## src/rtl/cordic_sched.sv

```systemverilog
// rtl/cordic_sched.sv - two-requester scheduler sharing one CORDIC core
// Round-robin arbitration over 1-entry slots, with timeout abort to a NaN result.
module cordic_sched #(
  parameter int          TIMEOUT  = 64,
  parameter logic [31:0] NAN_WORD = 32'h7FC00000
) (
  input  logic        clk,
  input  logic        reset,
  input  logic        clk_en,
  input  logic        r0_start,
  input  logic [31:0] r0_x,
  output logic        r0_busy,
  output logic        r0_done,
  output logic [31:0] r0_result,
  output logic        r0_err,
  input  logic        r1_start,
  input  logic [31:0] r1_x,
  output logic        r1_busy,
  output logic        r1_done,
  output logic [31:0] r1_result,
  output logic        r1_err,
  output logic        core_clk_en,
  output logic        core_start,
  output logic [31:0] core_x,
  input  logic [31:0] core_result,
  input  logic        core_done
);

  localparam int          CW   = (TIMEOUT > 2) ? $clog2(TIMEOUT) : 1;
  localparam logic [CW-1:0] TMAX = CW'(TIMEOUT - 1);

  typedef enum logic [1:0] {IDLE, ISSUE, WAIT, RESP} state_t;

  state_t        state;
  logic          pend0, pend1;
  logic [31:0]   x0, x1;
  logic          ptr;
  logic          gnt;
  logic          abort;
  logic [CW-1:0] cnt;
  logic [31:0]   res_q;
  logic          done0_q, done1_q, err0_q, err1_q, cstart_q;
  logic          sel;
  logic          accept0, accept1;

  // Pulse outputs are gated so a frozen scheduler shows no activity, yet the
  // held registers let the pulse reappear once clk_en returns.
  assign r0_done     = done0_q & clk_en;
  assign r1_done     = done1_q & clk_en;
  assign r0_err      = err0_q & clk_en;
  assign r1_err      = err1_q & clk_en;
  assign core_start  = cstart_q & clk_en;
  assign core_clk_en = clk_en;

  // busy stays up through the done cycle so a restart lands one cycle later.
  assign r0_busy = pend0 | done0_q;
  assign r1_busy = pend1 | done1_q;

  assign accept0 = clk_en & r0_start & ~r0_busy;
  assign accept1 = clk_en & r1_start & ~r1_busy;

  always_comb begin
    sel = 1'b0;
    if (pend0 && pend1) sel = ptr;
    else                sel = ~pend0;
  end

  always_ff @(posedge clk or negedge reset) begin
    if (!reset) begin
      state     <= IDLE;
      pend0     <= 1'b0;
      pend1     <= 1'b0;
      x0        <= 32'h0;
      x1        <= 32'h0;
      ptr       <= 1'b0;
      gnt       <= 1'b0;
      abort     <= 1'b0;
      cnt       <= '0;
      res_q     <= 32'h0;
      done0_q   <= 1'b0;
      done1_q   <= 1'b0;
      err0_q    <= 1'b0;
      err1_q    <= 1'b0;
      cstart_q  <= 1'b0;
      core_x    <= 32'h0;
      r0_result <= 32'h0;
      r1_result <= 32'h0;
    end else if (clk_en) begin
      done0_q  <= 1'b0;
      done1_q  <= 1'b0;
      err0_q   <= 1'b0;
      err1_q   <= 1'b0;
      cstart_q <= 1'b0;
      if (accept0) begin
        pend0 <= 1'b1;
        x0    <= r0_x;
      end
      if (accept1) begin
        pend1 <= 1'b1;
        x1    <= r1_x;
      end
      case (state)
        IDLE: begin
          if (pend0 || pend1) begin
            gnt      <= sel;
            ptr      <= ~sel;
            core_x   <= sel ? x1 : x0;
            cstart_q <= 1'b1;
            state    <= ISSUE;
          end
        end
        ISSUE: begin
          cnt   <= '0;
          abort <= 1'b0;
          state <= WAIT;
        end
        WAIT: begin
          // A done arriving on the final count still wins over the abort.
          if (core_done) begin
            res_q <= core_result;
            state <= RESP;
          end else if (cnt == TMAX) begin
            res_q <= NAN_WORD;
            abort <= 1'b1;
            state <= RESP;
          end else begin
            cnt <= cnt + 1'b1;
          end
        end
        RESP: begin
          if (gnt) begin
            done1_q   <= 1'b1;
            err1_q    <= abort;
            r1_result <= res_q;
            pend1     <= 1'b0;
          end else begin
            done0_q   <= 1'b1;
            err0_q    <= abort;
            r0_result <= res_q;
            pend0     <= 1'b0;
          end
          state <= IDLE;
        end
        default: state <= IDLE;
      endcase
    end
  end

endmodule
```

## config.mk

```make
export PLATFORM = ihp-sg13g2
export DESIGN_NAME = cordic_sched
export DESIGN_NICKNAME = d
export VERILOG_FILES = /design/src/rtl/cordic_sched.sv
export SDC_FILE = /design/constraint.sdc
export NUM_CORES = 1
export LEC_CHECK = 0
export BUFFER_PORTS_ARGS = -buffer_cell sg13g2_buf_2
export CORE_UTILIZATION = 30
export CTS_BUF_LIST = sg13g2_buf_4 sg13g2_buf_8
export DETAILED_ROUTE_END_ITERATION = 7
export HOLD_SLACK_MARGIN = 0.12
export MAX_ROUTING_LAYER = Metal4
export SYNTH_ARGS = -nofsm -noshare
export SYNTH_HDL_FRONTEND = slang
export SYNTH_SLANG_ARGS = --single-unit
```

## constraint.sdc

```tcl
create_clock -name clk -period 1.6 [get_ports clk]
set_input_delay 0.08 -clock clk [delete_from_list [all_inputs] [get_ports clk]]
set_output_delay 0.08 -clock clk [all_outputs]
set_load 0.01 [all_outputs]
```

# --- Word level (Yosys, flattened, before mapping) ---
# Cells that the tools add are included.
totals:
  ram_bits: 0
  word_cells: 88
  latch_bits: 0
  memories: 0
  ff_bits: 210
  output_inout_bits: 104
  rom_bits: 0
classes:
  div: 0
  n_addsub: 1
  shifts: 0
  order_cmp: 0
  bitwise: 16
  n_eq_ne: 9
  n_mul: 0
  muxes: 30
  reduce_logical: 14
ops:
  columns: ["operator", "count"]
  rows:
  - ["32-bit 2-to-1 mux", 3]
  - ["1-bit 2-to-1 mux", 19]
  - ["3-bit AND reduction", 5]
  - ["6-bit 2-to-1 mux", 2]
  - ["6-bit case mux with 2 select lines", 1]
  - ["1-bit AND", 9]
  - ["2-bit inequality test (second input constant)", 4]
  - ["2-bit case mux with 4 select lines", 1]
  - ["4-bit AND reduction", 2]
  - ["6-bit by 1-bit adder with 6-bit output (second input constant)", 1]
  - ["6-bit == test (second input constant)", 1]
  - ["2-bit 2-to-1 mux", 3]
  - ["1-bit inverter", 5]
  - ["2-bit == test (second input constant)", 2]
  - ["2-bit AND reduction", 2]
  - ["2-bit nonzero test", 2]
  - ["3-bit inequality test (second input constant)", 1]
  - ["2-bit by 1-bit == test with 1-bit output (second input constant)", 1]
  - ["2-bit zero test", 1]
  - ["1-bit bitwise OR", 2]
  - ["1-bit case mux with 2 select lines", 1]
  - ["1-bit logical AND", 1]
  - ["1-bit logical OR", 1]

# --- Longest topological paths before layout ---
# Gate-level depths: netlist (run 1).
depth:
  word_depth: 6
  depth_mapped: 8
  mapped_depth_nobuf: 4

# --- Worst setup path after synthesis (run 1) ---
# No wires, ideal clock.
synth_timing:
  path_type: "flip-flop to flip-flop"
  from: "register state[1]"
  to: "register core_x[0]"
  setup_time_ns: 0.117
  path_buffers: 3
  arrival_time_ns: 0.984
  path_slack_ns: 0.499
  t_required_ns: 1.483
  path_stages_with_launch: 8
  cell_sequence: "dfrbpq_1 buf_8 nand2b_1 buf_4 nor4_2 buf_8 a22oi_1 nand2_1"
synth_between:
  elab_chain_cells: 2
synth_rtl:
  columns: ["element", "line", "text"]
  rows:
  - ["from (decl)", "34", "state_t state;"]
  - ["from (signal assigned)", "70", "state <= IDLE;"]
  - ["from (signal assigned)", "109", "state <= ISSUE;"]
  - ["from (signal assigned)", "115", "state <= WAIT;"]
  - ["2-bit zero test", "102", "case (state)"]
  - ["3-bit AND reduction (no line)", null, null]
  - ["to (signal assigned)", "107", "core_x <= sel ? x1 : x0;"]
  - ["to (decl)", "24", "output logic [31:0] core_x,"]
# No other way between the ends.
# A chain may end at the register's enable or synchronous reset.

# --- Worst setup path after layout (run 1) ---
layout_timing:
  from: "register state[1]"
  to: "register core_x[7]"
# The elaborated chain is that of the path after synthesis.

==> results.md, run 1 <==
- Tmin final: 1.33 ns
- Register-to-Register Path Depth: 6
- Starting Density: 0.305
- CTS-repair resized insts: 0
- Setup crit start kind: register
- CTS root buffer: buf_8
- DRT Metal2 WL: 18,300 um
- Post-layout nets: 1,150
- H-tree Lvls: 2
- CTS max path bufs: 3
- CTS sink count: 210
- Hold Startpoint: clk_en
- Routability cong.: 0.646
- CP Data Required Time: 1.75 ns
- Most frequent cells in the layout: buf_2 (217), dfrbpq_1 (210), mux2_1 (120)
- DR DRC count: 0
- Hold Fails Final Rpt: 0
- Vias in the first global route: 6,760
- Max Freq: 753 MHz
- Seq/Total Area, Yosys: 0.669
- Initial antenna violation count: 0
- Hpwl dp: 24,300 um
- Ys Warns: 1
- # diodes: 0
- WHS: 0.192 ns
- Tap cells: 0
- Placement Cell Area: 17,600 um^2
- CTS tree: built
- CP endpoint kind: register
- Largest net degree at the start of global routing: 9
- Initial DRC count: 249
- Worst-path fanout max: 8
- Area Growth Syn to Fin: 30.5%
- Finished Core Util: 0.398
- Worst Skew: 0.00542 ns
- Routed len/inst: 31.2 um
- Cts bufs inserted: 32
- CP arrival: 1.48 ns
- RSZ-0062 raised after global routing: false
- Avg Cell Area, Syn: 23.9 um^2
- Core Region: 50,400 um^2
- CTS clk-pin slew, worst paths: 0.03 ns
- Via density: 5.81
- Leak Pwr: 2050 nW
- Filler cells: 2,988
- R2r startpoint: state[1]
- Setup TNS: 0 ns
- Total global-route track usage: 0.0855
- Global-route wire length before repair: 49,400 um
- Drt first pass iters: 4
- Slew of the pin with the lowest slew margin: 0.233 ns
- Synthesized area: 15,400 um^2
- Clock latency on the worst-skew pair: 0.27 ns
- Max-fanout violation count: 0
- WHS Path Cells: 3
- Final ANT Viol Nets: 0
- # setup viols final: 0
- Most common cell after layout, fill and taps aside: buf_2
- # Post-CTS Setup Buffers: 0
- FF+latch count, synth: 210
- Crit Path Category: reg2reg
- Synth Net Count: 745
- Io pins: 206
- Metal4 wire len: 399 um
- WHS Endpoint: done1_q
- Post-synth cell types: 27
- Hold buffer count at CTS: 100
- Cells after Synth: 643
- Routed length on Metal3: 14,100 um
- Outcome: finished clean
- Worst hold path class: in2reg
- Row count: 59
- Die height: 261 um
- Final Slew Violations: 0
- Finished Cell Area: 20,100 um^2
- Share of layout cells above drive strength 1: 0.247
- Relative slew slack: 0.907
- Global route overflow: 0
- Maximum VDD drop: 10,300 uV
- Final Cycle Share: 0.830
- R2R Path End: core_x[7]
- Power density cells: 874 nW/um^2
- Worst R2R Setup Slack: 0.27 ns
- Die ar.: 68,300 um^2
- Horiz. Die Dim: 261 um
- DR vias: 6,104
- Max-cap violation count: 0
- Port-buffer cells: 205
- Routed WL: 32,800 um
-- stage by stage --
stage / setup slack, ns / cells / power [mW]
global route: 0.156 / 1050 / 18.3
detailed placement: 0.262 / 914 / 14.7
floorplan: 0.499 / 643 / 13.0
finish: 0.272 / 1050 / 17.5
CTS: 0.252 / 1050 / 17.6
global placement: 0.268 / 914 / 14.6
-- cell type report --
cell class                 instances  area, um^2  area share
clock buffer                      33         778      0.0388
clock inverter                     3        21.8     0.00109
inverter                          33         181     0.00904
multi-input combinational        360        4430       0.221
sequential                       210       10300       0.513
timing repair buffer             411        4360       0.217
-- synthesized netlist by cell type --
cell | instances | area share
nor4_2 | 2 | 0.0028
nand3_1 | 1 | 0.00059
buf_1 | 8 | 0.0038
nand2b_1 | 2 | 0.0012
inv_1 | 32 | 0.011
mux2_1 | 120 | 0.14
nand2_1 | 86 | 0.041
buf_2 | 22 | 0.013
or3_1 | 1 | 0.00083
or2_1 | 3 | 0.0018
nor2_1 | 12 | 0.0057
buf_4 | 3 | 0.0028
a221oi_1 | 5 | 0.0047
inv_2 | 1 | 0.00047
xnor2_1 | 1 | 0.00094
nor3_1 | 5 | 0.0030
a21o_1 | 27 | 0.022
nand3b_1 | 2 | 0.0017
o21ai_1 | 16 | 0.0094
a22oi_1 | 42 | 0.030
dfrbpq_1 | 210 | 0.67
and2_1 | 28 | 0.017
a21oi_1 | 1 | 0.00059
buf_8 | 7 | 0.011
or4_1 | 2 | 0.0019
nor2b_1 | 2 | 0.0012
nand4_1 | 2 | 0.0014
-- worst max-delay path, cell delays in order, from the launching register on --
cell and delay (ns):
dfrbpq_1 0.23, nand2b_1 0.26, nor4_2 0.19, buf_2 0.17, buf_1 0.20, a22oi_1 0.12
nand2_1 0.05
-- kinds of logic (layout without fill, tap and decap cells) --
kind of cell | Yosys count | count (layout) | share of synthesized area
flops | 210 | 210 | 0.669
simple gates | 148 | 148 | 0.0791
mux | 120 | 120 | 0.142
compound gates | 91 | 91 | 0.0667
buf+inv | 73 | 480 | 0.0421
xor+xnor | 1 | 1 | 0.000944
-- sequential cells by signal, summed over array words and instances (netlist names), 2 cells and up --
signal     flops
cnt            6
state          2
res_q         32
core_x        32
x0            32
r1_result     32
x1            32
r0_result     32
-- how the worst max path moves through the flow --
stage,startpoint,end,slack (ns),cells after the start
6_report,state[1],core_x[7],0.27,6
5_1_grt,cnt[2],res_q[6],0.16,5
4_1_cts,cnt[2],res_q[9],0.25,5
3_5_place_dp,clk_en,r0_result[8],0.26,7
3_3_place_gp,cnt[2],res_q[4],0.27,5
2_1_floorplan,state[1],core_x[0],0.50,7
-- report_power, final --
group          switching (mW)  total (mW)  internal [mW]
Combinational            1.53        3.56           2.03
Clock                    1.29        2.82           1.53
Sequential              0.864        11.1           10.3
Total                    3.69        17.5           13.8
-- metal layers --
metal | up-vias | GRT usage | part of all wire
Metal5 | - | - | 0
Metal4 | 0 | 0 | 0.012
Metal3 | 49 | 0.0969 | 0.43
Metal2 | 2841 | 0.156 | 0.56
Metal1 | 3214 | - | -
(Power assumes the default switching activity.)
==> inputs of run 2 (changes only) <==
- ABC_AREA: unset -> 1
- clock period: 1.6 -> 1.2 ns (I/O delays scaled with it)
==> run 2 against run 1 <==
Net effect: non-clock buffer count increased by 16; routed wire length is 4.1% higher; via count is 12% higher; critical path depth is 3 higher; combinational power is 51% higher; sequential power grew 32%; area after synthesis is 3.0% higher.
==> results.md, run 2 <==
- Post-layout nets: 1,324
- CTS tree: built
- Routability cong.: 0.640
- Relative slew slack: 0.904
- FF+latch count, synth: 210
- Worst-path fanout max: 8
- Sequence of cells on the critical path: nand2_2, nor3_2, nand3_1, nand2_2, nand2_2, buf_8, buf_2, nand2_2, nand2_2
- Internal power: 18.3 mW
- Setup crit start kind: register
- Clock network power share: 0.157
- Largest net degree at the start of global routing: 9
- Core Region: 52,000 um^2
- Worst hold path class: in2reg
- Avg Cell Area, Syn: 19.6 um^2
- Placement Cell Area: 18,400 um^2
- Initial antenna violation count: 0
- Combinational share of power: 0.226
- Horiz. Die Dim: 265 um
- CP Data Required Time: 1.35 ns
- Via density: 5.60
- Total global-route track usage: 0.0865
- Crit Path Category: reg2reg
- Global route overflow: 0
- Yosys top cell area share: 0.650
- CTS clk-pin slew, worst paths: 0.03 ns
- Most used flip-flop cell after synthesis: dfrbpq_1
- Hpwl dp: 26,100 um
- Max-cap violation count: 0
- Drt first pass iters: 4
- Final Cycle Share: 0.926
- Crit-path leading delay family: simple AND/OR/NAND/NOR gates
- Multi-input logic area: 4470 um^2
- Seq/Total Area, Yosys: 0.650
- RSZ-0062 raised after global routing: false
- Top cells by count, synth: dfrbpq_1 (210), o21ai_1 (102), nand2_1 (97), inv_1 (85), nand2_2 (66)
- Final ANT Viol Nets: 0
- Final Slew Violations: 0
- Die height: 265 um
- Ys Warns: 1
- Cts bufs inserted: 32
- CTS max path bufs: 3
- CTS sink count: 210
- Share of layout cells above drive strength 1: 0.327
- Starting Density: 0.304
- Max-fanout violation count: 0
- Tot Pwr: 23.9 mW
- Power density cells: 1140 nW/um^2
- Cell repeated most along the worst path: nand2_2
- Vias in the first global route: 7,254
- Most common cell after layout, fill and taps aside: buf_2
- Clock latency on the worst-skew pair: 0.27 ns
- CTS root buffer: buf_8
- Register Area: 10,300 um^2
- P_sw: 5.56 mW
- Port-buffer cells: 205
- Initial DRC count: 337
- Top-count cell post-synth: dfrbpq_1
- Post-synth cell types: 26
- Slowest stage delay, CP: 0.22 ns
- # setup viols final: 0
- Leak Pwr: 2110 nW
- Worst Skew: 0.0117 ns
- Routed len/inst: 27.9 um
- Finished Core Util: 0.401
- Synth Net Count: 910
- Hold Fails Final Rpt: 0
- Tap cells: 0
- Routed WL: 34,100 um
- DR DRC count: 0
- Tmin final: 1.11 ns
- Finished Cell Area: 20,900 um^2
- Sw frac: 0.233
- Io pins: 206
- Setup TNS: 0 ns
- Synth area leader: dfrbpq_1
- Synth top area cells: dfrbpq_1 (65%), o21ai_1 (5.8%), nand2_2 (4.5%)
- Max Freq: 900 MHz
- CP bufs+invs: 2
- Die ar.: 70,100 um^2
- Area Growth Syn to Fin: 31.8%
- Sequential power share: 0.617
- Global-route wire length before repair: 51,600 um
- # diodes: 0
- Maximum VDD drop: 10,300 uV
- DR vias: 6,845
- H-tree Lvls: 2
- Row count: 60
- CP arrival: 1.27 ns
- CP max stage cell: dfrbpq_1
- Slew of the pin with the lowest slew margin: 0.240 ns
- CP endpoint kind: register
- Synthesized area: 15,800 um^2
- Most frequent cells in the layout: buf_2 (242), dfrbpq_1 (209), o21ai_1 (102)
- Filler cells: 3,125
- Outcome: finished clean
- Cells after Synth: 808
## run 2: per-layer routing
layer	wire (um)	up-vias	GRT usage
Metal4	518	0	0
Metal2	19600	3134	0.163
Metal1	-	3629	-
Metal5	0	-	-
Metal3	14000	82	0.0943
## run 2: final cells by class
cell class              instances  area share
inverters                      91      0.0248
repair buffers                427       0.230
clock inverters                 2    0.000783
clock buffers                  33      0.0373
multi-input cells             460       0.214
flip-flops and latches        210       0.493
## run 2: final timing paths
check / start / depth (start not counted) / end / slack, ns
setup / recovery: cnt[0] / 9 / res_q[15] / 0.09
hold / removal: core_done / 5 / state[0] / 0.13
setup reg to reg: cnt[0] / 9 / res_q[15] / 0.09
hold reg to reg: res_q[6] / 2 / res_q[6] / 0.28
max in group asynchronous: reset / 3 / x1[19] / 0.70
min in group asynchronous: reset / 2 / core_x[25] / 0.17
## run 2: per-stage QoR
step                      hold WS [ns]  setup WS, ns  std cells
after floorplan                  0.157         0.205        808
after global placement           0.230        0.0330       1088
after detailed placement         0.232        0.0108       1088
after CTS                        0.121        0.0201       1220
after global routing             0.135       0.00418       1223
final                            0.133        0.0891       1223
## run 2: power by group through the flow
| stage | sequential [mW] | combinational [mW] | clock, mW |
|---|---|---|---|
| after floorplan | 14.7 | 2.77 | 0 |
| after global placement | 14.8 | 5.06 | 0 |
| after detailed placement | 14.8 | 5.17 | 0 |
| after CTS | 14.7 | 5.39 | 3.83 |
| after global routing | 14.9 | 5.99 | 4.07 |
| final | 14.7 | 5.39 | 3.75 |
## run 2: logic make-up (layout without fill, tap and decap cells)
family,Yosys count,after routing,synth area share
and+or+nand+nor,245,245,0.132
DFF,210,210,0.650
AOI/OAI and AO/OA,182,182,0.112
buffers and inverters,138,553,0.0689
muxes,32,32,0.0367
xor gates and xnor gates,1,1,0.000917
## run 2: worst reg2reg max path: stages, from the launching register on
cell and delay, ns:
dfrbpq_1 0.22, nand2_2 0.08, nor3_2 0.09, nand3_1 0.15
nand2_2 0.06, nand2_2 0.06, buf_8 0.10, buf_2 0.13
nand2_2 0.06, nand2_2 0.04
## run 2: what timing repair did
| item | 4_1_cts | 5_1_grt |
|---|---|---|
| resized for setup | 0 | 16 |
| setup endpoints to repair | 0 | 75 |
| setup buffers | 0 | 3 |
| endpoints found under the hold margin | 97 | 0 |
| hold buffers | 97 | 0 |
==> inputs of run 3 (changes only) <==
- REMOVE_ABC_BUFFERS: unset -> 1
==> run 3 against run 2 <==
Net effect: non-clock buffer count rose by 16; die area did not move; setup slack got worse by 0.026 ns; worst hold slack improved by 0.060 ns; core utilization rose by 0.30 points; sequential share of layout area fell by 0.37 points.
==> results.md, run 3 (same netlist as run 2, synthesis figures left out) <==
- Outcome: finished clean
- Most common cell after layout, fill and taps aside: buf_2
- Worst hold path class: in2reg
- Core Region: 52,000 um^2
- Worst-path fanout max: 8
- DRT Metal2 WL: 17,900 um
- CP Data Required Time: 1.34 ns
- Die ar.: 70,100 um^2
- Area Growth Syn to Fin: 32.8%
- Initial antenna violation count: 0
- Initial DRC count: 222
- CP bufs+invs: 5
- Starting Density: 0.304
- Tap cells: 0
- Relative slew slack: 0.910
- Leak Pwr: 2100 nW
- Horiz. Die Dim: 265 um
- CTS sink count: 210
- Placement Cell Area: 18,500 um^2
- Die height: 265 um
- Via density: 5.52
- CTS clk-pin slew, worst paths: 0.03 ns
- Row count: 60
- Routed len/inst: 28.6 um
- Post-layout nets: 1,340
- Port-buffer cells: 205
- Worst Skew: 0.0117 ns
- Crit-path leading delay family: buffers and inverters
- Clock network power share: 0.158
- CTS max path bufs: 3
- Slew of the pin with the lowest slew margin: 0.226 ns
- Tmin final: 1.14 ns
- CTS root buffer: buf_8
- Max-cap violation count: 0
- Metal4 wire len: 232 um
- Internal power: 18.3 mW
- H-tree Lvls: 2
- Maximum VDD drop: 25,600 uV
- Io pins: 206
- Hold Fails Final Rpt: 0
- Total global-route track usage: 0.0901
- Routability cong.: 0.711
- Slowest stage delay, CP: 0.37 ns
- # setup viols final: 0
- Global route overflow: 0
- Clock latency on the worst-skew pair: 0.27 ns
- Final Slew Violations: 0
- Final Cycle Share: 0.947
- Busiest grt layer: Metal2
- Setup TNS: 0 ns
- CTS tree: built
- DR DRC count: 0
- Routed length on Metal3: 17,300 um
- CP endpoint kind: register
- Hpwl dp: 26,900 um
- Final ANT Viol Nets: 0
- Cts bufs inserted: 32
- Routed WL: 35,500 um
- Power density cells: 1140 nW/um^2
- Max Freq: 880 MHz
- Cell repeated most along the worst path: buf_2
- Share of layout cells above drive strength 1: 0.317
- Vias in the first global route: 7,483
- Largest net degree at the start of global routing: 9
- Combinational share of power: 0.228
- # diodes: 0
- Max-fanout violation count: 0
- CP max stage cell: dlygate4sd3_1
- Global-route wire length before repair: 53,600 um
- Setup crit start kind: input port
- DR vias: 6,845
- P_sw: 5.63 mW
- Most frequent cells in the layout: buf_2 (233), dfrbpq_1 (209), o21ai_1 (102)
- Sequential power share: 0.614
- Metal3 usage: 0.116
- RSZ-0062 raised after global routing: true
- Drt first pass iters: 4
- Metal4 usage: 0
- Sw frac: 0.235
- Sequence of cells on the critical path: dlygate4sd3_1, buf_2, buf_2, nand3_1, buf_4, buf_2, mux2_1
- CP arrival: 1.28 ns
- Finished Cell Area: 21,000 um^2
- Crit Path Category: in2reg
- GR Metal2 Demand/Resource: 0.148
run 3: final timing paths:
| check | to | from | depth (start not counted) | slack [ns] |
|---|---|---|---|---|
| worst max-delay path | x0[14] | clk_en | 7 | 0.06 |
| max in group asynchronous | x0[2] | reset | 4 | 0.28 |
| worst min-delay path | x0[11] | r0_start | 4 | 0.19 |
| min in group asynchronous | x1[3] | reset | 2 | 0.45 |
| worst max register to register | r0_result[12] | state[0] | 7 | 0.06 |
| worst min register to register | res_q[19] | res_q[19] | 2 | 0.29 |
run 3: layout make-up:
cell class / instances / area (um^2)
clock inverters: 2 / 16.3
clock buffers: 33 / 778
inverters: 91 / 517
multi-input cells: 460 / 4460
fillers: 3126 / 31000
repair buffers: 443 / 4960
flip-flops and latches: 210 / 10300
run 3: routing by layer:
| layer | vias up | share of wire |
|---|---|---|
| Metal1 | 3674 | - |
| Metal5 | - | 0 |
| Metal2 | 3126 | 0.50 |
| Metal3 | 45 | 0.49 |
| Metal4 | 0 | 0.0065 |
run 3: through the flow:
step	cells	setup slack (ns)	hold WS (ns)	power (mW)	util
2_1_floorplan	761	-1.20	0.120	17.3	-
3_3_place_gp	1098	0.0470	0.230	19.9	0.355
3_5_place_dp	1098	0.0238	0.233	20.1	0.355
4_1_cts	1232	0.0203	0.184	24.0	0.401
5_1_grt	1239	-0.0687	0.206	25.1	0.404
6_report	1239	0.0632	0.193	24.0	0.404
run 3: repair_timing:
item                       CTS  global route
hold endpoints to repair   101             0
hold buffers                99             0
setup endpoints to repair    0           116
setup buffers                0             7
gates resized for setup      0            13
run 3: worst register-to-register path: stages (launching register included):
cell      delay [ns]
dfrbpq_1        0.25
inv_1           0.08
nor3_1          0.16
nand2_1         0.11
buf_4           0.12
buf_4           0.10
buf_2           0.10
o21ai_1         0.08
run 3: power groups by stage:
stage	Sequential [mW]	Combinational [mW]	Clock (mW)
2_1_floorplan	14.7	2.58	0
3_5_place_dp	14.8	5.23	0
6_report	14.7	5.46	3.77
5_1_grt	15.0	6.08	4.08
3_3_place_gp	14.8	5.13	0
4_1_cts	14.7	5.43	3.83
